Note: the PDK is modified. The flow below ran on IHP SG13G2 with a modified .lib file, in which the cells' delays, pin capacitances and power were randomly rescaled. The results are therefore not those of the original IHP SG13G2. The other PDK files (.lef, .gds, wire RC) are unchanged.

**src/rtl/seq_divider4_if.sv**
```systemverilog
// Start/done handshake and operand/result bus between a controller and the divider.
interface seq_divider4_if #(
  parameter int WIDTH = 4
);
  logic             start;
  logic [WIDTH-1:0] dividend;
  logic [WIDTH-1:0] divisor;
  logic             busy;
  logic             done;
  logic [WIDTH-1:0] quotient;
  logic [WIDTH-1:0] remainder;
  logic             div_by_zero;

  // Controller side: issues requests and reads results
  modport master (
    output start, dividend, divisor,
    input  busy, done, quotient, remainder, div_by_zero
  );

  // Divider side: accepts requests and produces results
  modport slave (
    input  start, dividend, divisor,
    output busy, done, quotient, remainder, div_by_zero
  );
endinterface

```
**src/rtl/seq_divider4.sv**
```systemverilog
// Sequential restoring divider: one quotient bit per clock, built on a single
// trial subtraction (add inverted divisor with carry-in 1; carry-out 1 = no borrow).
module seq_divider4 #(
  parameter int WIDTH = 4
) (
  input logic          clk,
  input logic          rst,
  seq_divider4_if.slave bus
);

  localparam int CNT_W = $clog2(WIDTH) + 1;
  localparam logic [CNT_W-1:0] CNT_LAST = CNT_W'(WIDTH - 1);
  localparam logic [CNT_W-1:0] CNT_ONE  = CNT_W'(1);
  localparam logic [WIDTH+1:0] CARRY_IN = {{(WIDTH+1){1'b0}}, 1'b1};

  typedef enum logic [1:0] {
    IDLE,
    CALC,
    FIN
  } state_e;

  state_e state_q, state_d;

  logic [WIDTH:0]   accum_q, accum_d;
  logic [WIDTH-1:0] shiftQ_q, shiftQ_d;
  logic [CNT_W-1:0] count_q, count_d;
  logic [WIDTH-1:0] divisorReg_q, divisorReg_d;
  logic [WIDTH-1:0] quotient_q, quotient_d;
  logic [WIDTH-1:0] remainder_q, remainder_d;
  logic             divZero_q, divZero_d;
  logic             done_q, done_d;

  logic [WIDTH:0]   shiftedRem;
  logic [WIDTH+1:0] trial;
  logic             noBorrow;
  logic [WIDTH:0]   accumStep;
  logic [WIDTH-1:0] shiftQStep;
  logic             lastStep;
  logic             busyOut;
  logic             unusedAccumTop;

  // The accumulator top bit is always zero after a step because the partial
  // remainder stays below the divisor; it only widens the trial subtraction.
  assign unusedAccumTop = accum_q[WIDTH];

  // State register
  always_ff @(posedge clk) begin
    if (rst) state_q <= IDLE;
    else     state_q <= state_d;
  end

  // Next-state logic: zero divisor skips straight to FIN
  always_comb begin
    state_d = state_q;
    case (state_q)
      IDLE: if (bus.start) state_d = (bus.divisor != '0) ? CALC : FIN;
      CALC: if (lastStep)  state_d = FIN;
      FIN:                 state_d = IDLE;
      default:             state_d = IDLE;
    endcase
  end

  // Output logic: busy only while iterating
  always_comb begin
    busyOut = (state_q == CALC);
  end

  // One restoring step: shift in the next dividend bit, trial-subtract, keep or restore
  always_comb begin
    shiftedRem = {accum_q[WIDTH-1:0], shiftQ_q[WIDTH-1]};
    trial      = {1'b0, shiftedRem} + {1'b0, ~{1'b0, divisorReg_q}} + CARRY_IN;
    noBorrow   = trial[WIDTH+1];
    accumStep  = noBorrow ? trial[WIDTH:0] : shiftedRem;
    shiftQStep = {shiftQ_q[WIDTH-2:0], noBorrow};
    lastStep   = (count_q == CNT_LAST);
  end

  // Datapath next values: capture on accepted start, iterate in CALC, publish on entry to FIN
  always_comb begin
    accum_d      = accum_q;
    shiftQ_d     = shiftQ_q;
    count_d      = count_q;
    divisorReg_d = divisorReg_q;
    quotient_d   = quotient_q;
    remainder_d  = remainder_q;
    divZero_d    = divZero_q;
    done_d       = (state_q == FIN);
    case (state_q)
      IDLE: begin
        if (bus.start) begin
          divisorReg_d = bus.divisor;
          count_d      = '0;
          accum_d      = '0;
          shiftQ_d     = bus.dividend;
          if (bus.divisor == '0) begin
            quotient_d  = '1;
            remainder_d = bus.dividend;
            divZero_d   = 1'b1;
          end
        end
      end
      CALC: begin
        accum_d  = accumStep;
        shiftQ_d = shiftQStep;
        count_d  = count_q + CNT_ONE;
        if (lastStep) begin
          quotient_d  = shiftQStep;
          remainder_d = accumStep[WIDTH-1:0];
          divZero_d   = 1'b0;
        end
      end
      default: ;
    endcase
  end

  // Datapath registers; reset aborts any in-flight operation and clears results
  always_ff @(posedge clk) begin
    if (rst) begin
      accum_q      <= '0;
      shiftQ_q     <= '0;
      count_q      <= '0;
      divisorReg_q <= '0;
      quotient_q   <= '0;
      remainder_q  <= '0;
      divZero_q    <= 1'b0;
      done_q       <= 1'b0;
    end else begin
      accum_q      <= accum_d;
      shiftQ_q     <= shiftQ_d;
      count_q      <= count_d;
      divisorReg_q <= divisorReg_d;
      quotient_q   <= quotient_d;
      remainder_q  <= remainder_d;
      divZero_q    <= divZero_d;
      done_q       <= done_d;
    end
  end

  assign bus.busy        = busyOut;
  assign bus.done        = done_q;
  assign bus.quotient    = quotient_q;
  assign bus.remainder   = remainder_q;
  assign bus.div_by_zero = divZero_q;

endmodule
```
**src/flat_wrapper.sv**
```systemverilog
// flat-port wrapper written by rule: the top's interface ports become plain ports
module seq_divider4_flat 
#(
  parameter int WIDTH = 4
)
  (clk, rst, bus_start, bus_dividend, bus_divisor, bus_busy, bus_done, bus_quotient, bus_remainder, bus_div_by_zero);
  seq_divider4_if #(.WIDTH(WIDTH)) bus_i ();
  input logic clk;
  input logic rst;
  input wire logic [$bits(bus_i.start)-1:0] bus_start;
  input wire logic [$bits(bus_i.dividend)-1:0] bus_dividend;
  input wire logic [$bits(bus_i.divisor)-1:0] bus_divisor;
  output wire logic [$bits(bus_i.busy)-1:0] bus_busy;
  output wire logic [$bits(bus_i.done)-1:0] bus_done;
  output wire logic [$bits(bus_i.quotient)-1:0] bus_quotient;
  output wire logic [$bits(bus_i.remainder)-1:0] bus_remainder;
  output wire logic [$bits(bus_i.div_by_zero)-1:0] bus_div_by_zero;
  assign bus_i.start = bus_start;
  assign bus_i.dividend = bus_dividend;
  assign bus_i.divisor = bus_divisor;
  assign bus_busy = bus_i.busy;
  assign bus_done = bus_i.done;
  assign bus_quotient = bus_i.quotient;
  assign bus_remainder = bus_i.remainder;
  assign bus_div_by_zero = bus_i.div_by_zero;
  seq_divider4 #(.WIDTH(WIDTH)) u_core (.clk(clk), .rst(rst), .bus(bus_i));
endmodule
```
**config.mk**
```make
export PLATFORM = ihp-sg13g2
export DESIGN_NAME = seq_divider4_flat
export DESIGN_NICKNAME = d
export VERILOG_FILES = /design/src/rtl/seq_divider4_if.sv /design/src/rtl/seq_divider4.sv /design/src/flat_wrapper.sv
export SDC_FILE = /design/constraint.sdc
export NUM_CORES = 1
export LEC_CHECK = 0
export ABC_CLOCK_PERIOD_IN_PS = 1000
export BUFFER_PORTS_ARGS = -buffer_cell sg13g2_buf_2
export CAP_MARGIN = 25
export CORE_ASPECT_RATIO = 1.5
export CORE_MARGIN = 20
export CORE_UTILIZATION = 35
export DETAILED_ROUTE_END_ITERATION = 7
export GPL_ROUTABILITY_DRIVEN = 0
export HOLD_SLACK_MARGIN = 0.03
export LIB_FILES = /design/modified/sg13g2_stdcell_typ_1p20V_25C.lib
export PLACE_DENSITY = 0.62
export SLEW_MARGIN = 20
export SYNTH_ARGS = -nofsm -noshare
export SYNTH_HDL_FRONTEND = slang
export SYNTH_SLANG_ARGS = --single-unit
```
**constraint.sdc**
```tcl
create_clock -name clk -period 1 [get_ports clk]
set_clock_uncertainty 0.05 [all_clocks]
set_input_delay 0.15 -clock clk [delete_from_list [all_inputs] [get_ports clk]]
set_output_delay 0.15 -clock clk [all_outputs]
set_load 0.01 [all_outputs]
```
**ihp-sg13g2_excerpts/config.mk**
```make
# Excerpt of ihp-sg13g2/config.mk
# A value set with ?= is a default, which the design's own settings replace.
export DONT_USE_CELLS += \
sg13g2_lgcp_1 \
sg13g2_sighold \
sg13g2_slgcp_1 \
sg13g2_dfrbp_2
export CORE_MARGIN ?= 17.5
export PLACE_DENSITY ?= 0.65
export MIN_ROUTING_LAYER    ?= Metal2
export MAX_ROUTING_LAYER    ?= Metal5
```
**ihp-sg13g2_excerpts/tech.lef**
```lef
# Excerpt of ihp-sg13g2/lef/sg13g2_tech.lef
LAYER Metal2
  TYPE ROUTING ;
  DIRECTION VERTICAL ;
  PITCH 0.48 ;
  WIDTH 0.20 ;
END Metal2
LAYER Metal3
  TYPE ROUTING ;
  DIRECTION HORIZONTAL ;
  PITCH 0.42 ;
  WIDTH 0.20 ;
END Metal3
LAYER Metal4
  TYPE ROUTING ;
  DIRECTION VERTICAL ;
  PITCH 0.48 ;
  WIDTH 0.20 ;
END Metal4
LAYER Metal5
  TYPE ROUTING ;
  DIRECTION HORIZONTAL ;
  PITCH 0.42 ;
  WIDTH 0.20 ;
END Metal5
# Excerpt of ihp-sg13g2/lef/sg13g2_stdcell.lef
SITE CoreSite
  CLASS CORE ;
  SIZE 0.48 BY 3.78 ;
END CoreSite
```
**ihp-sg13g2_excerpts/setRC.tcl**
```tcl
# Excerpt of ihp-sg13g2/setRC.tcl
# Resistance in kohm and capacitance in pF, per um of wire. Final timing uses extracted values instead.
set_layer_rc -layer Metal2 -resistance 2.53519E-03 -capacitance 1.69121E-04
set_layer_rc -layer Metal3 -resistance 1.54329E-03 -capacitance 1.82832E-04
set_layer_rc -layer Metal4 -resistance 6.31424E-04 -capacitance 1.66454E-04
set_layer_rc -layer Metal5 -resistance 6.84051E-04 -capacitance 8.57431E-05
set_wire_rc -signal -resistance 2.07259E-03 -capacitance 1.73072E-04
set_wire_rc -clock -resistance 2.48603E-03 -capacitance 1.44812E-04
```
**ihp-sg13g2_excerpts/modified/cells.lib**
```liberty
/* Modified .lib (not the original IHP SG13G2 values) */
/* Excerpt of the modified library that the flow read. It holds, for a selection of cell families,
   the type with the most instances after synthesis of run 1. It also covers part of the worst setup
   path after layout of run 1. Some of that path's arcs have their delay table, with only the index
   points near the path's slews and loads. The other tables are samples, cut to their first index
   points. Other cells, attributes and tables are omitted. */
/* /design/modified/sg13g2_stdcell_typ_1p20V_25C.lib (modified) */
library (sg13g2_stdcell_typ_1p20V_25C) {
  delay_model : table_lookup;
  capacitive_load_unit (1,pf);
  leakage_power_unit : "1pW";
  time_unit : "1ns";
  voltage_unit : "1V";
  nom_voltage : 1.2;
  power_lut_template (POWER_7x7ds1) {
    variable_1 : input_transition_time;
    variable_2 : total_output_net_capacitance;
  }
  lu_table_template (TIMING_DELAY_7x7ds1) {
    variable_1 : input_net_transition;
    variable_2 : total_output_net_capacitance;
  }
  power_lut_template (passive_POWER_7x1ds1) {
    variable_1 : input_transition_time;
  }
  cell (sg13g2_a21oi_1) {
    area : 9.072;
    cell_leakage_power : 62.9624;
    pin (Y) {
      direction : "output";
      function : "!((A1*A2)+B1)";
      timing () {
        related_pin : "A1";
        timing_sense : negative_unate;
        timing_type : combinational;
        cell_rise (TIMING_DELAY_7x7ds1) {
          index_1 ("0.0186, 0.0966, 0.174");
          index_2 ("0.001, 0.0234");
          values ( \
            "0.0258006, 0.0982867", \
            "0.0399563, 0.116139", \
            "0.0477051, 0.131149" \
          );
        }
      }
      internal_power () {
        related_pin : "B1";
        rise_power (POWER_7x7ds1) {
          index_1 ("0.0186, 0.0966");
          index_2 ("0.001, 0.0234");
          values ( \
            "0.00123468, 0.00148102", \
            "0.00120195, 0.00134401" \
          );
        }
      }
    }
    pin (A1) {
      direction : "input";
      capacitance : 0.00277281;
      rise_capacitance : 0.00274705;
      fall_capacitance : 0.00279857;
    }
    pin (A2) {
      direction : "input";
      capacitance : 0.00280553;
      rise_capacitance : 0.00284815;
      fall_capacitance : 0.00276291;
    }
    pin (B1) {
      direction : "input";
      capacitance : 0.00264803;
      rise_capacitance : 0.0027129;
      fall_capacitance : 0.00258317;
    }
  }
  cell (sg13g2_and2_1) {
    area : 9.072;
    cell_leakage_power : 79.8138;
    pin (X) {
      direction : "output";
      function : "(A*B)";
      timing () {
        related_pin : "A";
        timing_sense : positive_unate;
        timing_type : combinational;
        cell_rise (TIMING_DELAY_7x7ds1) {
          index_1 ("0.0186, 0.0966, 0.174");
          index_2 ("0.001, 0.0234");
          values ( \
            "0.0543639, 0.110767", \
            "0.0807595, 0.137961", \
            "0.098081, 0.15596" \
          );
        }
      }
    }
    pin (A) {
      direction : "input";
      capacitance : 0.0029748;
      rise_capacitance : 0.00297691;
      fall_capacitance : 0.00297267;
    }
    pin (B) {
      direction : "input";
      capacitance : 0.00296726;
      rise_capacitance : 0.00302971;
      fall_capacitance : 0.00290481;
    }
  }
  cell (sg13g2_buf_1) {
    area : 7.2576;
    cell_leakage_power : 82.7377;
    pin (X) {
      direction : "output";
      function : "A";
    }
    pin (A) {
      direction : "input";
      capacitance : 0.00264817;
      rise_capacitance : 0.00268249;
      fall_capacitance : 0.00261384;
    }
  }
  cell (sg13g2_buf_2) {
    area : 9.072;
    pin (X) {
      direction : "output";
      function : "A";
      timing () {
        related_pin : "A";
        timing_sense : positive_unate;
        timing_type : combinational;
        cell_rise (TIMING_DELAY_7x7ds1) {
          index_1 ("0.0186, 0.0966, 0.174");
          index_2 ("0.001, 0.0468, 0.078");
          values ( \
            "0.0538256, 0.121154, 0.163168", \
            "0.0897681, 0.158134, 0.200102", \
            "0.113024, 0.182812, 0.224844" \
          );
        }
      }
    }
    pin (A) {
      direction : "input";
      capacitance : 0.00306453;
      rise_capacitance : 0.00311571;
      fall_capacitance : 0.00301336;
    }
  }
  cell (sg13g2_dfrbpq_1) {
    area : 48.9888;
    cell_leakage_power : 510.516;
    pin (Q) {
      direction : "output";
      function : "IQ";
      timing () {
        related_pin : "CLK";
        timing_sense : non_unate;
        timing_type : rising_edge;
        cell_fall (TIMING_DELAY_7x7ds1) {
          index_1 ("0.0186, 0.0966");
          index_2 ("0.001, 0.0234, 0.039");
          values ( \
            "0.103371, 0.140109, 0.1633", \
            "0.128569, 0.165392, 0.188674" \
          );
        }
      }
    }
    pin (CLK) {
      direction : "input";
      capacitance : 0.00271429;
      rise_capacitance : 0.00290996;
      fall_capacitance : 0.002486;
      internal_power () {
        rise_power (passive_POWER_7x1ds1) {
          index_1 ("0.0186, 0.0966, 0.174");
          values ( \
            "0.00695948, 0.00671611, 0.00673275" \
          );
        }
      }
    }
    pin (D) {
      direction : "input";
      capacitance : 0.00139123;
      rise_capacitance : 0.00138134;
      fall_capacitance : 0.00140113;
    }
    pin (RESET_B) {
      direction : "input";
      capacitance : 0.00498493;
      rise_capacitance : 0.00499466;
      fall_capacitance : 0.00497681;
    }
    ff (IQ,IQN) {
      clear : "RESET_B'";
      clocked_on : "CLK";
      next_state : "D";
    }
  }
  cell (sg13g2_inv_1) {
    area : 5.4432;
    cell_leakage_power : 62.3732;
    pin (Y) {
      direction : "output";
      function : "!(A)";
    }
    pin (A) {
      direction : "input";
      capacitance : 0.00301082;
      rise_capacitance : 0.00306516;
      fall_capacitance : 0.0029565;
    }
  }
  cell (sg13g2_inv_4) {
    area : 10.8864;
    pin (Y) {
      direction : "output";
      function : "!(A)";
      timing () {
        related_pin : "A";
        timing_sense : negative_unate;
        timing_type : combinational;
        cell_rise (TIMING_DELAY_7x7ds1) {
          index_1 ("0.0966, 0.174, 0.3294");
          index_2 ("0.001, 0.0936");
          values ( \
            "0.031066, 0.126824", \
            "0.0379709, 0.16034", \
            "0.0459545, 0.212193" \
          );
        }
      }
    }
    pin (A) {
      direction : "input";
      capacitance : 0.0117822;
      rise_capacitance : 0.0119934;
      fall_capacitance : 0.0115708;
    }
  }
  cell (sg13g2_mux2_1) {
    area : 18.144;
    cell_leakage_power : 285.753;
    pin (X) {
      direction : "output";
      function : "(!S*A0)+(S*A1)";
      timing () {
        related_pin : "A0";
        timing_sense : positive_unate;
        timing_type : combinational;
        cell_rise (TIMING_DELAY_7x7ds1) {
          index_1 ("0.0186, 0.0966");
          index_2 ("0.001, 0.0234, 0.039");
          values ( \
            "0.0412141, 0.0780547, 0.101211", \
            "0.0597405, 0.0967547, 0.119962" \
          );
        }
      }
    }
    pin (A0) {
      direction : "input";
      capacitance : 0.00319763;
      rise_capacitance : 0.00324646;
      fall_capacitance : 0.00314879;
    }
    pin (A1) {
      direction : "input";
      capacitance : 0.0033173;
      rise_capacitance : 0.00336594;
      fall_capacitance : 0.00326867;
    }
    pin (S) {
      direction : "input";
      capacitance : 0.00580786;
      rise_capacitance : 0.00586108;
      fall_capacitance : 0.00575463;
    }
  }
  cell (sg13g2_nand2_1) {
    area : 7.2576;
    cell_leakage_power : 60.1217;
    pin (Y) {
      direction : "output";
      function : "!(A*B)";
    }
    pin (A) {
      direction : "input";
      capacitance : 0.00253962;
      rise_capacitance : 0.00257632;
      fall_capacitance : 0.00250291;
    }
    pin (B) {
      direction : "input";
      capacitance : 0.00262075;
      rise_capacitance : 0.00272451;
      fall_capacitance : 0.00251698;
    }
  }
  cell (sg13g2_nand2b_2) {
    area : 14.5152;
    pin (Y) {
      direction : "output";
      function : "!(!A_N*B)";
      timing () {
        related_pin : "A_N";
        timing_sense : positive_unate;
        timing_type : combinational;
        cell_fall (TIMING_DELAY_7x7ds1) {
          index_1 ("0.0186, 0.0966, 0.174");
          index_2 ("0.001, 0.0468, 0.078");
          values ( \
            "0.0842136, 0.188233, 0.254974", \
            "0.122387, 0.226631, 0.293458", \
            "0.148539, 0.254066, 0.320917" \
          );
        }
      }
    }
    pin (A_N) {
      direction : "input";
      capacitance : 0.00193572;
      rise_capacitance : 0.00196424;
      fall_capacitance : 0.00190721;
    }
    pin (B) {
      direction : "input";
      capacitance : 0.00494178;
      rise_capacitance : 0.00502337;
      fall_capacitance : 0.00486019;
    }
  }
  cell (sg13g2_nor2_1) {
    area : 7.2576;
    cell_leakage_power : 48.9249;
    pin (Y) {
      direction : "output";
      function : "!(A+B)";
      timing () {
        related_pin : "A";
        timing_sense : negative_unate;
        timing_type : combinational;
        cell_rise (TIMING_DELAY_7x7ds1) {
          index_1 ("0.0186, 0.0966");
          index_2 ("0.001, 0.0234, 0.039");
          values ( \
            "0.0335583, 0.138334, 0.210157", \
            "0.0524885, 0.163232, 0.235297" \
          );
        }
      }
      internal_power () {
        related_pin : "B";
        rise_power (POWER_7x7ds1) {
          index_1 ("0.0186, 0.0966");
          index_2 ("0.001, 0.0234");
          values ( \
            "0.0011594, 0.00137625", \
            "0.0011161, 0.00124478" \
          );
        }
      }
    }
    pin (A) {
      direction : "input";
      capacitance : 0.00325353;
      rise_capacitance : 0.00322303;
      fall_capacitance : 0.00328402;
    }
    pin (B) {
      direction : "input";
      capacitance : 0.00312339;
      rise_capacitance : 0.00320226;
      fall_capacitance : 0.00304451;
    }
  }
  cell (sg13g2_o21ai_1) {
    area : 9.072;
    cell_leakage_power : 130.439;
    pin (Y) {
      direction : "output";
      function : "!((A1+A2)*B1)";
      timing () {
        related_pin : "A1";
        timing_sense : negative_unate;
        timing_type : combinational;
        cell_rise (TIMING_DELAY_7x7ds1) {
          index_1 ("0.0186, 0.0966, 0.174");
          index_2 ("0.001, 0.0234");
          values ( \
            "0.0474575, 0.158775", \
            "0.0676973, 0.181783", \
            "0.0808576, 0.201473" \
          );
        }
      }
    }
    pin (A1) {
      direction : "input";
      capacitance : 0.00273096;
      rise_capacitance : 0.00280599;
      fall_capacitance : 0.00265593;
    }
    pin (A2) {
      direction : "input";
      capacitance : 0.00270589;
      rise_capacitance : 0.00285731;
      fall_capacitance : 0.00255446;
    }
    pin (B1) {
      direction : "input";
      capacitance : 0.0025998;
      rise_capacitance : 0.00267269;
      fall_capacitance : 0.00252691;
    }
  }
  cell (sg13g2_or4_1) {
    area : 14.5152;
    cell_leakage_power : 103.01;
    pin (X) {
      direction : "output";
      function : "(A+B+C+D)";
      timing () {
        related_pin : "A";
        timing_sense : positive_unate;
        timing_type : combinational;
        cell_rise (TIMING_DELAY_7x7ds1) {
          index_1 ("0.0186, 0.0966");
          index_2 ("0.001, 0.0234, 0.039");
          values ( \
            "0.035126, 0.0713393, 0.0943155", \
            "0.0575276, 0.0936614, 0.116645" \
          );
        }
      }
    }
    pin (A) {
      direction : "input";
      capacitance : 0.00307954;
      rise_capacitance : 0.00309521;
      fall_capacitance : 0.00306387;
    }
    pin (B) {
      direction : "input";
      capacitance : 0.00297161;
      rise_capacitance : 0.00301338;
      fall_capacitance : 0.00292985;
    }
    pin (C) {
      direction : "input";
      capacitance : 0.00293262;
      rise_capacitance : 0.00299329;
      fall_capacitance : 0.00287197;
    }
    pin (D) {
      direction : "input";
      capacitance : 0.00283493;
      rise_capacitance : 0.00295902;
      fall_capacitance : 0.00271083;
    }
  }
  cell (sg13g2_tiehi) {
    area : 7.2576;
    cell_leakage_power : 36.001;
    pin (L_HI) {
      direction : "output";
      function : "1";
    }
  }
  cell (sg13g2_xnor2_1) {
    area : 14.5152;
    cell_leakage_power : 218.139;
    pin (Y) {
      direction : "output";
      function : "!(A^B)";
      timing () {
        related_pin : "A";
        timing_sense : non_unate;
        timing_type : combinational;
        cell_rise (TIMING_DELAY_7x7ds1) {
          index_1 ("0.0186, 0.0966");
          index_2 ("0.001, 0.0234, 0.039");
          values ( \
            "0.0348135, 0.119306, 0.176862", \
            "0.0524402, 0.139893, 0.197683" \
          );
        }
      }
    }
    pin (A) {
      direction : "input";
      capacitance : 0.00657749;
      rise_capacitance : 0.00661633;
      fall_capacitance : 0.00653866;
    }
    pin (B) {
      direction : "input";
      capacitance : 0.00595332;
      rise_capacitance : 0.00597824;
      fall_capacitance : 0.0059284;
    }
  }
}
```
Results with the modified .lib:
[Cells and area after synthesis of run 1, for the excerpt's cell types]
Instances and area
  dfrbpq_1: number 27, area of all instances 1322.7 um^2
  nor2_1: number 19, area of all instances 137.9 um^2
  a21oi_1: number 16, area of all instances 145.2 um^2
  o21ai_1: number 15, area of all instances 136.1 um^2
  nand2_1: number 12, area of all instances 87.1 um^2
  inv_1: number 11, area of all instances 59.9 um^2
  and2_1: number 7, area of all instances 63.5 um^2
  buf_1: number 7, area of all instances 50.8 um^2
  mux2_1: number 4, area of all instances 72.6 um^2
  nand2b_2: number 2, area of all instances 29.0 um^2
  or4_1: number 2, area of all instances 29.0 um^2
  xnor2_1: number 2, area of all instances 29.0 um^2
  tiehi: number 1, area of all instances 7.3 um^2
  types not in the excerpt (15): number 56, area of all instances 582.2 um^2
  total: number 181, area of all instances 2752.3 um^2

[Slew, load and delay along the final worst setup path of run 1]
Extracted parasitics: loads include the wires, and delays are computed at the effective capacitance, not at the whole load.
Launch
  path type: register to output
  launch clock arrival: 0.1901 ns
Arc by arc
  dfrbpq_1: timing arc CLK -> Q, edges rise -> fall, input wire delay 0.0000 ns, input transition 0.0463 ns, fanout 4, output load 0.0162 pF, arc delay 0.1371 ns, arrival at the output 0.3272 ns
  nand2b_2: timing arc A_N -> Y, edges fall -> fall, input wire delay 0.0002 ns, input transition 0.0386 ns, fanout 5, output load 0.0287 pF, arc delay 0.1567 ns, arrival at the output 0.4841 ns
  inv_4: timing arc A -> Y, edges fall -> rise, input wire delay 0.0004 ns, input transition 0.1028 ns, fanout 8, output load 0.0383 pF, arc delay 0.0706 ns, arrival at the output 0.5551 ns
  buf_1: timing arc A -> X, edges rise -> rise, input wire delay 0.0001 ns, input transition 0.0590 ns, fanout 2, output load 0.0096 pF, arc delay 0.0887 ns, arrival at the output 0.6439 ns
  buf_2: timing arc A -> X, edges rise -> rise, input wire delay 0.0001 ns, input transition 0.0467 ns, fanout 1, output load 0.0121 pF, arc delay 0.0831 ns, arrival at the output 0.7271 ns
At the end point
  arrival: 0.7272 ns
  required time: 0.8000 ns
  path slack: 0.0728 ns

Results with the modified .lib:
==> metrics.csv, run 1 <==
metric,value,unit
share of cells above drive strength 1,13.0,%
YS warnings,1,
unrepaired setup endpoints after global routing,no,
H-tree depth,2,
max-fanout violation count,0,
Critical Path Max Stage Delay,0.16,ns
Antenna diodes,0,
Layout area overhead,20.4,%
final hold vios,0,
Bufs on Longest Clock Path,2,
# fillers,510,
Slew headroom,91.0,%
Finished Core Util,43.5,%
largest net degree at the start of global routing,9,
Final ANT Viol Nets,0,
Yosys top cell area share,48.1,%
CP arrival,0.73,ns
Sink Count,27,
synth unique cells,28,
Routed Metal2 length,3.06,mm
Worst-Margin Slew,0.225,ns
fmax,1.08,GHz
clock slew at reported path FFs,0.05,ns
Die Y-Extent,149,um
element type at the critical path start,register,
Commonest cells post-synth,"27 x dfrbpq_1, 19 x nor2_1, 16 x a21oi_1",
Slew Limit Fails,0,
# IOs,22,
Final period util,92.7,%
Overall Global Routing Usage,4.47,%
placed cell area,3200,um2
"area leader, netlist",dfrbpq_1,
critical path class,register to primary output,
die area,16700,um2
IO Port Bufs,21,
DR WL Metal3,1.84,mm
most numerous cell in the Yosys netlist,dfrbpq_1,
Max Cap Viol,0,
drt wl/cell,20.9,um
tap cells,0,
syn_area_per_cell,15.2,um2
Synth area leaders,"dfrbpq_1 48%, a21oi_1 5.3%, nor2_1 5.0%, o21ai_1 4.9%, nor2b_1 3.3%",
drt pass-1 iters,4,
crit-path cells,"nand2b_2, inv_4, buf_1, buf_2",
post-synthesis sequential area ratio,48.1,%
HP Start,rst,
element type at the critical path end,primary output,
DR vias,1392,
clock root cell,buf_4,
crit path from,u_core.state_q[1],
outcome,completed,
P per Cell Area,449,nW/um2
routed wl Metal4,252,um
Mapped Area,2750,um2
minimum clock period,0.927,ns
Rows,28,
first-pass GRT wire length,8.09,mm
initial core utilization,36.1,%
WL final,5.16,mm
r2r startpoint,u_core.divisorReg_q[0],
worst vdd ir,3220,uV
# hold bufs at CTS,0,
Post-route DRC,0,
Post-Syn Instances,181,
"Top FF cell, synth",dfrbpq_1,
number of global-route vias before repair,1320,
initial antenna violation count,0,
worst-skew pair later-pin latency,0.19,ns
starting DRC count in detailed routing,100,
worst path required time,0.80,ns
detailed-placement wirelength estimate,4.07,mm
"Design Area, Final",3310,um2
Crit-path slowest cell,nand2b_2,
Worst Hold Class,input port to register,
Die Wd,112,um
total global routing overflow,0,
Lkg Pwr,0.179,uW
Synth Register Bits,27,
Num CTS Buffers,5,
CTS tree,built,
Via density,5.64,
setup violators final,0,
Core Region,7620,um2
Nets,259,
CP Max Fanout,8,
-- registers in the layout, summed over array words and instances, names as in the netlist --
| register | cells |
|---|---|
| u_core.divisorReg_q | 4 |
| u_core.bus.remainder | 4 |
| u_core.state_q | 2 |
| u_core.accum_q | 4 |
| u_core.bus.quotient | 4 |
| u_core.bus.done | 1 |
| u_core.shiftQ_q | 4 |
| u_core.count_q | 3 |
| u_core.bus.div_by_zero | 1 |
-- power breakdown --
| group | switching (uW) | internal (uW) |
|---|---|---|
| Clock | 232 | 104 |
| Sequential | 25.4 | 949 |
| Combinational | 126 | 52.4 |
-- cell families after synthesis --
group	Yosys count	synth area share, %
XOR/XNOR	3	1.58
AO/OA/AOI/OAI	40	14.2
other	1	0.264
buffers and inverters	18	4.02
flip-flops	27	48.1
multiplexers	4	2.64
AND/OR/NAND/NOR	88	29.2
-- through the flow --
| stage | TNS, ns | hold WS, ns | total power [uW] | instances | setup slack [ns] |
|---|---|---|---|---|---|
| finish | 0 | 0.0437 | 1490 | 247 | 0.0728 |
| global route | 0 | 0.0446 | 1570 | 247 | 0.000480 |
| CTS | 0 | 0.0382 | 1500 | 243 | 0.0281 |
| detailed placement | -0.0351 | 0.144 | 1160 | 237 | -0.0277 |
| floorplan | 0 | 0.136 | 1100 | 207 | 0.132 |
| global placement | 0 | 0.145 | 1160 | 237 | 0.00454 |
-- worst paths after layout --
check	endpoint	slack, ns	cells past startpoint
min	u_core.bus.quotient[1]	0.04	2
max	bus_busy	0.07	4
min reg2reg	u_core.bus.quotient[1]	0.15	2
max reg2reg	u_core.accum_q[3]	0.09	6
-- critical path, delay by kind of cell, from the launching register on --
kind | cells | cell delay, ns
buffers and inverters | 3 | 0.24
DFF | 1 | 0.14
and+or+nand+nor | 1 | 0.16
-- final cells by class --
class | instances | area (um2) | share of cell area (%)
multi-input cells | 135 | 1310 | 39.6
clock inverters | 1 | 5.44 | 0.164
repair buffers | 41 | 337 | 10.2
flip-flops and latches | 27 | 1320 | 40.0
clock buffers | 5 | 72.6 | 2.19
tie cells | 27 | 196 | 5.91
inverters | 11 | 65.3 | 1.97
-- per-layer routing --
layer	share of wire (%)	vias up	global-route usage [%]
Metal1	-	756	-
Metal3	36	31	5.73
Metal2	59	605	13.2
Metal4	4.9	0	0
Metal5	0	-	0
-- layout by cell type (no fill, tap or decap) --
cell and count:
or3_1 1, xor2_1 1, a21o_1 1, and4_1 2, nor3_2 1, mux2_1 4
nand2b_1 7, buf_2 22, nand4_1 2, a221oi_1 3, buf_1 19, a22oi_1 5
nor2b_1 10, nor4_1 2, inv_1 11, dfrbpq_1 26, tiehi 27, buf_4 5
nand3b_1 2, o21ai_1 15, a21oi_1 16, and3_1 1, nand2_1 12, inv_4 1
nand3_1 8, and2_1 7, or4_1 2, xnor2_1 2, dfrbpq_2 1, nor2_1 19
nand2b_2 2, nor3_1 10
-- what timing repair did --
item | 4_1_cts | 5_1_grt
setup buffers | 0 | 4
cloned | 0 | 0
gates resized for setup | 2 | 1
pin swaps | 0 | 3
endpoints found under the setup margin | 1 | 4
(Power assumes the default switching activity.)
==> run 2, diff against run 1 <==
--- a/config.mk
+++ b/config.mk
@@ -5,9 +5,11 @@
 export SDC_FILE = /design/constraint.sdc
 export NUM_CORES = 1
 export LEC_CHECK = 0
-export ABC_CLOCK_PERIOD_IN_PS = 1000
+export ABC_CLOCK_PERIOD_IN_PS = 1100
 export BUFFER_PORTS_ARGS = -buffer_cell sg13g2_buf_2
 export CAP_MARGIN = 25
+export CELL_PAD_IN_SITES_DETAIL_PLACEMENT = 1
+export CELL_PAD_IN_SITES_GLOBAL_PLACEMENT = 1
 export CORE_ASPECT_RATIO = 1.5
 export CORE_MARGIN = 20
 export CORE_UTILIZATION = 35
@@ -15,7 +17,7 @@
 export GPL_ROUTABILITY_DRIVEN = 0
 export HOLD_SLACK_MARGIN = 0.03
 export LIB_FILES = /design/modified/sg13g2_stdcell_typ_1p20V_25C.lib
-export PLACE_DENSITY = 0.62
+export PLACE_DENSITY = 0.74
 export SLEW_MARGIN = 20
 export SYNTH_ARGS = -nofsm -noshare
 export SYNTH_HDL_FRONTEND = slang
==> constraint.sdc (replaced) <==
create_clock -name clk -period 1.1 [get_ports clk]
set_clock_uncertainty 0.05 [all_clocks]
set_input_delay 0.165 -clock clk [delete_from_list [all_inputs] [get_ports clk]]
set_output_delay 0.165 -clock clk [all_outputs]
set_load 0.01 [all_outputs]
Results with the modified .lib:
==> run 2 against run 1 <==
  * Power is 9.4% lower
  * Non-clock buffer count is 6 lower
  * Final area is 1.5% lower
  * Largest cell class unchanged
  * Count of clock-buffer cells in the layout did not move
  * Critical endpoint unchanged
  * Wire length grew 11%
  * Via count fell by 2.5%
  * Sequential cell count unchanged
  * Highest routed layer unchanged
  * Setup slack improved by 0.041 ns
  * Utilization decreased by 0.64 points
  * Largest power group unchanged
  * Clock power decreased by 12%
  * Combinational power is 8% lower
  * Die area unchanged
==> metrics.csv, run 2 (synthesis results as in run 1) <==
metric,value,unit,change
setup violators final,0,,unchanged
clock slew at reported path FFs,0.04,ns,was 0.05 ns
Post-route DRC,0,,unchanged
Overall Global Routing Usage,5.13,%,was 4.47%
outcome,completed,,unchanged
Core Region,7620,um2,unchanged
HP Start,rst,,unchanged
first-pass GRT wire length,9.24,mm,was 8.09 mm
r2r startpoint,u_core.state_q[1],,was u_core.divisorReg_q[0]
Worst-Margin Slew,0.219,ns,was 0.225 ns
Num CTS Buffers,5,,unchanged
Worst Hold Class,input port to register,,unchanged
r2r worst-path depth,6,,unchanged
fmax,1.01,GHz,
Final period util,89.7,%,
number of global-route vias before repair,1436,,was 1320
Sink Count,27,,unchanged
reg2reg end,u_core.bus.remainder[3],,was u_core.accum_q[3]
tap cells,0,,unchanged
element type at the critical path end,primary output,,unchanged
worst path required time,0.88,ns,was 0.80 ns
minimum clock period,0.986,ns,
Rows,28,,unchanged
Final ANT Viol Nets,0,,unchanged
Antenna diodes,0,,unchanged
post-route setup TNS,0,ns,unchanged
Bufs on Longest Clock Path,2,,unchanged
P per Cell Area,413,nW/um2,was 449 nW/um2
initial core utilization,36.1,%,unchanged
detailed-placement wirelength estimate,4.52,mm,was 4.07 mm
hold path cells,2,,unchanged
Worst R2R Setup Slack,0.13,ns,was 0.09 ns
clock root cell,buf_4,,unchanged
max-fanout violation count,0,,unchanged
starting DRC count in detailed routing,70,,was 100
Nets,253,,was 259
total global routing overflow,0,,unchanged
H-tree depth,2,,unchanged
initial antenna violation count,0,,unchanged
Layout area overhead,18.6,%,was 20.4%
final hold slack,0.0618,ns,was 0.0437 ns
Die Wd,112,um,unchanged
IO Port Bufs,21,,unchanged
most frequent cells in the layout,"27 x dfrbpq_1, 27 x tiehi, 22 x buf_2, 19 x nor2_1, 16 x a21oi_1",,"was 27 x tiehi, 26 x dfrbpq_1, 22 x buf_2, 19 x nor2_1, 19 x buf_1"
worst vdd ir,2260,uV,was 3220 uV
drt wl/cell,23.7,um,was 20.9 um
critical path class,register to primary output,,unchanged
Die Y-Extent,149,um,unchanged
Lkg Pwr,0.169,uW,was 0.179 uW
Hold Path End,u_core.bus.quotient[3],,was u_core.bus.quotient[1]
drt pass-1 iters,3,,was 4
worst-skew pair later-pin latency,0.19,ns,about the same
DR vias,1357,,was 1392
final hold vios,0,,unchanged
die area,16700,um2,unchanged
Slew headroom,91.3,%,was 91.0%
# IOs,22,,unchanged
element type at the critical path start,register,,unchanged
CTS tree,built,,unchanged
unrepaired setup endpoints after global routing,no,,unchanged
Slew Limit Fails,0,,unchanged
WL final,5.70,mm,was 5.16 mm
total power draw,1350,uW,was 1490 uW
CP arrival,0.77,ns,was 0.73 ns
Max Cap Viol,0,,unchanged
Via density,5.63,,was 5.64
CP Max Fanout,7,,was 8
share of cells above drive strength 1,12.9,%,was 13.0%
largest net degree at the start of global routing,9,,unchanged
## run 2: layout make-up
class	count	area, um2
clock inverter	1	5.44
inverter	11	61.7
tie	27	196
sequential	27	1320
fill	571	4360
multi-input combinational	135	1310
timing repair buffer	35	294
clock buffer	5	72.6
## run 2: stage by stage
stage          worst slack, ns  util [%]  instances  area (um2)
2_1_floorplan            0.219         -        207        2940
3_3_place_gp            0.0784      41.6        233        3170
3_5_place_dp            0.0344      41.6        233        3170
4_1_cts                0.00530      42.6        239        3250
5_1_grt                 0.0239      42.8        241        3260
6_report                 0.114      42.8        241        3260
## run 2: routing by layer
layer   global-route usage (%)  vias up  routed length [um]
Metal3                    6.40       12                2000
Metal4                       0        0                  78
Metal2                    15.3      601                3620
Metal5                       0        -                   0
Metal1                       -      744                   -
## run 2: worst max-delay path by stage
| stage | startpoint | endpoint | slack, ns | cells past startpoint |
|---|---|---|---|---|
| final | u_core.state_q[1] | bus_busy | 0.11 | 4 |
| after global placement | bus_divisor[3] | u_core.bus.remainder[3] | 0.08 | 7 |
| after global routing | u_core.state_q[0] | bus_busy | 0.02 | 4 |
| after detailed placement | bus_divisor[3] | u_core.bus.remainder[3] | 0.03 | 7 |
| after floorplan | bus_divisor[3] | u_core.bus.remainder[3] | 0.22 | 6 |
| after CTS | u_core.state_q[1] | bus_busy | 0.005 | 4 |
## run 2: report_power, final
| group | internal (uW) | total (uW) | switching [uW] |
|---|---|---|---|
| clock network | 94.1 | 297 | 203 |
| registers | 863 | 888 | 24.8 |
| logic | 46.3 | 163 | 117 |
| total | 1000 | 1350 | 345 |
## run 2: critical path: stages (launching register included)
cell	delay [ns]
dfrbpq_1	0.13
nand2b_2	0.15
inv_2	0.10
buf_1	0.11
buf_2	0.09
## run 2: repair_timing
item	in CTS	in global routing
setup buffers	0	2
gates resized for setup	0	1
setup endpoints to repair	0	1
hold buffers	0	0
==> run 3, diff against run 2 <==
--- a/config.mk
+++ b/config.mk
@@ -5,7 +5,7 @@
 export SDC_FILE = /design/constraint.sdc
 export NUM_CORES = 1
 export LEC_CHECK = 0
-export ABC_CLOCK_PERIOD_IN_PS = 1100
+export ABC_CLOCK_PERIOD_IN_PS = 1200
 export BUFFER_PORTS_ARGS = -buffer_cell sg13g2_buf_2
 export CAP_MARGIN = 25
 export CELL_PAD_IN_SITES_DETAIL_PLACEMENT = 1
@@ -13,6 +13,7 @@
 export CORE_ASPECT_RATIO = 1.5
 export CORE_MARGIN = 20
 export CORE_UTILIZATION = 35
+export CTS_CLUSTER_DIAMETER = 100
 export DETAILED_ROUTE_END_ITERATION = 7
 export GPL_ROUTABILITY_DRIVEN = 0
 export HOLD_SLACK_MARGIN = 0.03
==> constraint.sdc (replaced) <==
create_clock -name clk -period 1.2 [get_ports clk]
set_clock_uncertainty 0.05 [all_clocks]
set_input_delay 0.18 -clock clk [delete_from_list [all_inputs] [get_ports clk]]
set_output_delay 0.18 -clock clk [all_outputs]
set_load 0.01 [all_outputs]
Results with the modified .lib:
==> run 3 against run 2 <==
  * Die area unchanged
  * Wire length decreased by 1.5%
  * Sequential power decreased by 8.3%
  * Critical path type unchanged
==> metrics.csv, run 3 (synthesis results as in run 1) <==
metric,value,unit,change
Rows,28,,unchanged
Num CTS Buffers,5,,unchanged
WP buf/inv,3,,unchanged
Slew headroom,91.8,%,was 91.3%
Final period util,88.0,%,
final hold vios,0,,unchanged
starting DRC count in detailed routing,80,,was 70
drt pass-1 iters,4,,was 3
largest net degree at the start of global routing,9,,unchanged
crit-path cells,"nand2b_2, inv_2, buf_1, buf_2",,unchanged
critical path class,register to primary output,,unchanged
Placed Instances,234,,was 233
share of cells above drive strength 1,12.5,%,was 12.9%
IO Port Bufs,21,,unchanged
detailed-placement wirelength estimate,4.55,mm,was 4.52 mm
element type at the critical path start,register,,unchanged
worst vdd ir,5790,uV,was 2260 uV
initial antenna violation count,0,,unchanged
Nets,252,,was 253
P per Cell Area,382,nW/um2,was 413 nW/um2
outcome,completed,,unchanged
tap cells,0,,unchanged
worst path required time,0.97,ns,was 0.88 ns
total global routing overflow,0,,unchanged
Crit-path slowest cell,nand2b_2,,unchanged
DR vias,1357,,unchanged
crit path from,u_core.state_q[1],,unchanged
Top delay family on crit path,buffers and inverters,,unchanged
HP Start,bus_dividend[1],,was rst
Layout area overhead,18.3,%,was 18.6%
Via density,5.65,,was 5.63
Sink Count,27,,unchanged
number of global-route vias before repair,1392,,was 1436
# IOs,22,,unchanged
Worst Hold Class,input port to register,,unchanged
Antenna diodes,0,,unchanged
max-fanout violation count,0,,unchanged
worst-skew pair later-pin latency,0.19,ns,about the same
WL final,5.62,mm,was 5.70 mm
first-pass GRT wire length,8.86,mm,was 9.24 mm
Die Wd,112,um,unchanged
Overall Global Routing Usage,4.94,%,was 5.13%
Max Cap Viol,0,,unchanged
element type at the critical path end,primary output,,unchanged
initial core utilization,36.1,%,unchanged
most frequent cells in the layout,"27 x dfrbpq_1, 27 x tiehi, 21 x buf_2, 19 x nor2_1, 16 x a21oi_1",,"was 27 x dfrbpq_1, 27 x tiehi, 22 x buf_2, 19 x nor2_1, 16 x a21oi_1"
CP arrival,0.83,ns,was 0.77 ns
CTS tree,built,,unchanged
minimum clock period,1.06,ns,
Finished Layout Cells,240,,was 241
Bufs on Longest Clock Path,2,,unchanged
Critical Path Max Stage Delay,0.18,ns,was 0.15 ns
unrepaired setup endpoints after global routing,no,,unchanged
setup repair bufs after CTS,0,,unchanged
CP Max Fanout,7,,unchanged
H-tree depth,2,,unchanged
Lkg Pwr,0.168,uW,was 0.169 uW
setup violators final,0,,unchanged
die area,16700,um2,unchanged
Die Y-Extent,149,um,unchanged
Worst-Margin Slew,0.207,ns,was 0.219 ns
clock root cell,buf_4,,unchanged
drt wl/cell,23.4,um,was 23.7 um
Core Region,7620,um2,unchanged
r2r startpoint,u_core.state_q[1],,unchanged
fmax,0.947,GHz,
Final ANT Viol Nets,0,,unchanged
Slew Limit Fails,0,,unchanged
clock slew at reported path FFs,0.05,ns,was 0.04 ns
Post-route DRC,0,,unchanged
post-route setup TNS,0,ns,unchanged
run 3: changes by cell type in the layout (fill, tap and decap cells not counted), sizes merged:
cell	previous run	this run
buf	40	39
run 3: what timing repair did:
| item | CTS | global route |
|---|---|---|
| gates resized for setup | 0 | 1 |
| endpoints found under the setup margin | 0 | 1 |
| hold buffers | 0 | 0 |
run 3: stage by stage:
step	setup slack [ns]	hold slack (ns)	total power, uW	util [%]	instance area [um2]
2_1_floorplan	0.304	0.136	914	-	2940
3_3_place_gp	0.142	0.148	968	41.7	3180
3_5_place_dp	0.114	0.151	971	41.7	3180
4_1_cts	0.0330	0.0747	1260	42.7	3250
5_1_grt	0.0387	0.0814	1310	42.7	3260
6_report	0.144	0.0830	1240	42.7	3260
run 3: metal layers:
metal   wire length, um  vias to the layer above  part of all wire [%]  track usage [%]
Metal1                -                      742                     -                -
Metal2             3640                      596                    65             15.1
Metal3             1900                       19                    34             5.90
Metal4               82                        0                   1.5                0
Metal5                0                        -                     0                0
run 3: path summary, 6_finish.rpt:
path              slack, ns                       to  cells past startpoint
setup reg to reg       0.17  u_core.bus.remainder[3]                      6
setup / recovery       0.14                 bus_busy                      4
hold reg to reg        0.16       u_core.shiftQ_q[2]                      2
hold / removal         0.08  u_core.bus.remainder[1]                      3
run 3: report_power, final:
group          internal (uW)  switching [uW]
Combinational           41.5             105
Clock                   86.4             196
Sequential               791            23.2
Total                    919             324
run 3: final cells by class:
| type | instances | area [um2] |
|---|---|---|
| clock inverter | 1 | 5.44 |
| multi-input combinational | 135 | 1310 |
| fill | 578 | 4370 |
| inverter | 11 | 61.7 |
| tie | 27 | 196 |
| sequential | 27 | 1320 |
| clock buffer | 5 | 72.6 |
| timing repair buffer | 34 | 285 |
run 3: tightest hold or removal path: stages:
cell	delay, ns
buf_2	0.06
a21oi_1	0.04
a21oi_1	0.03
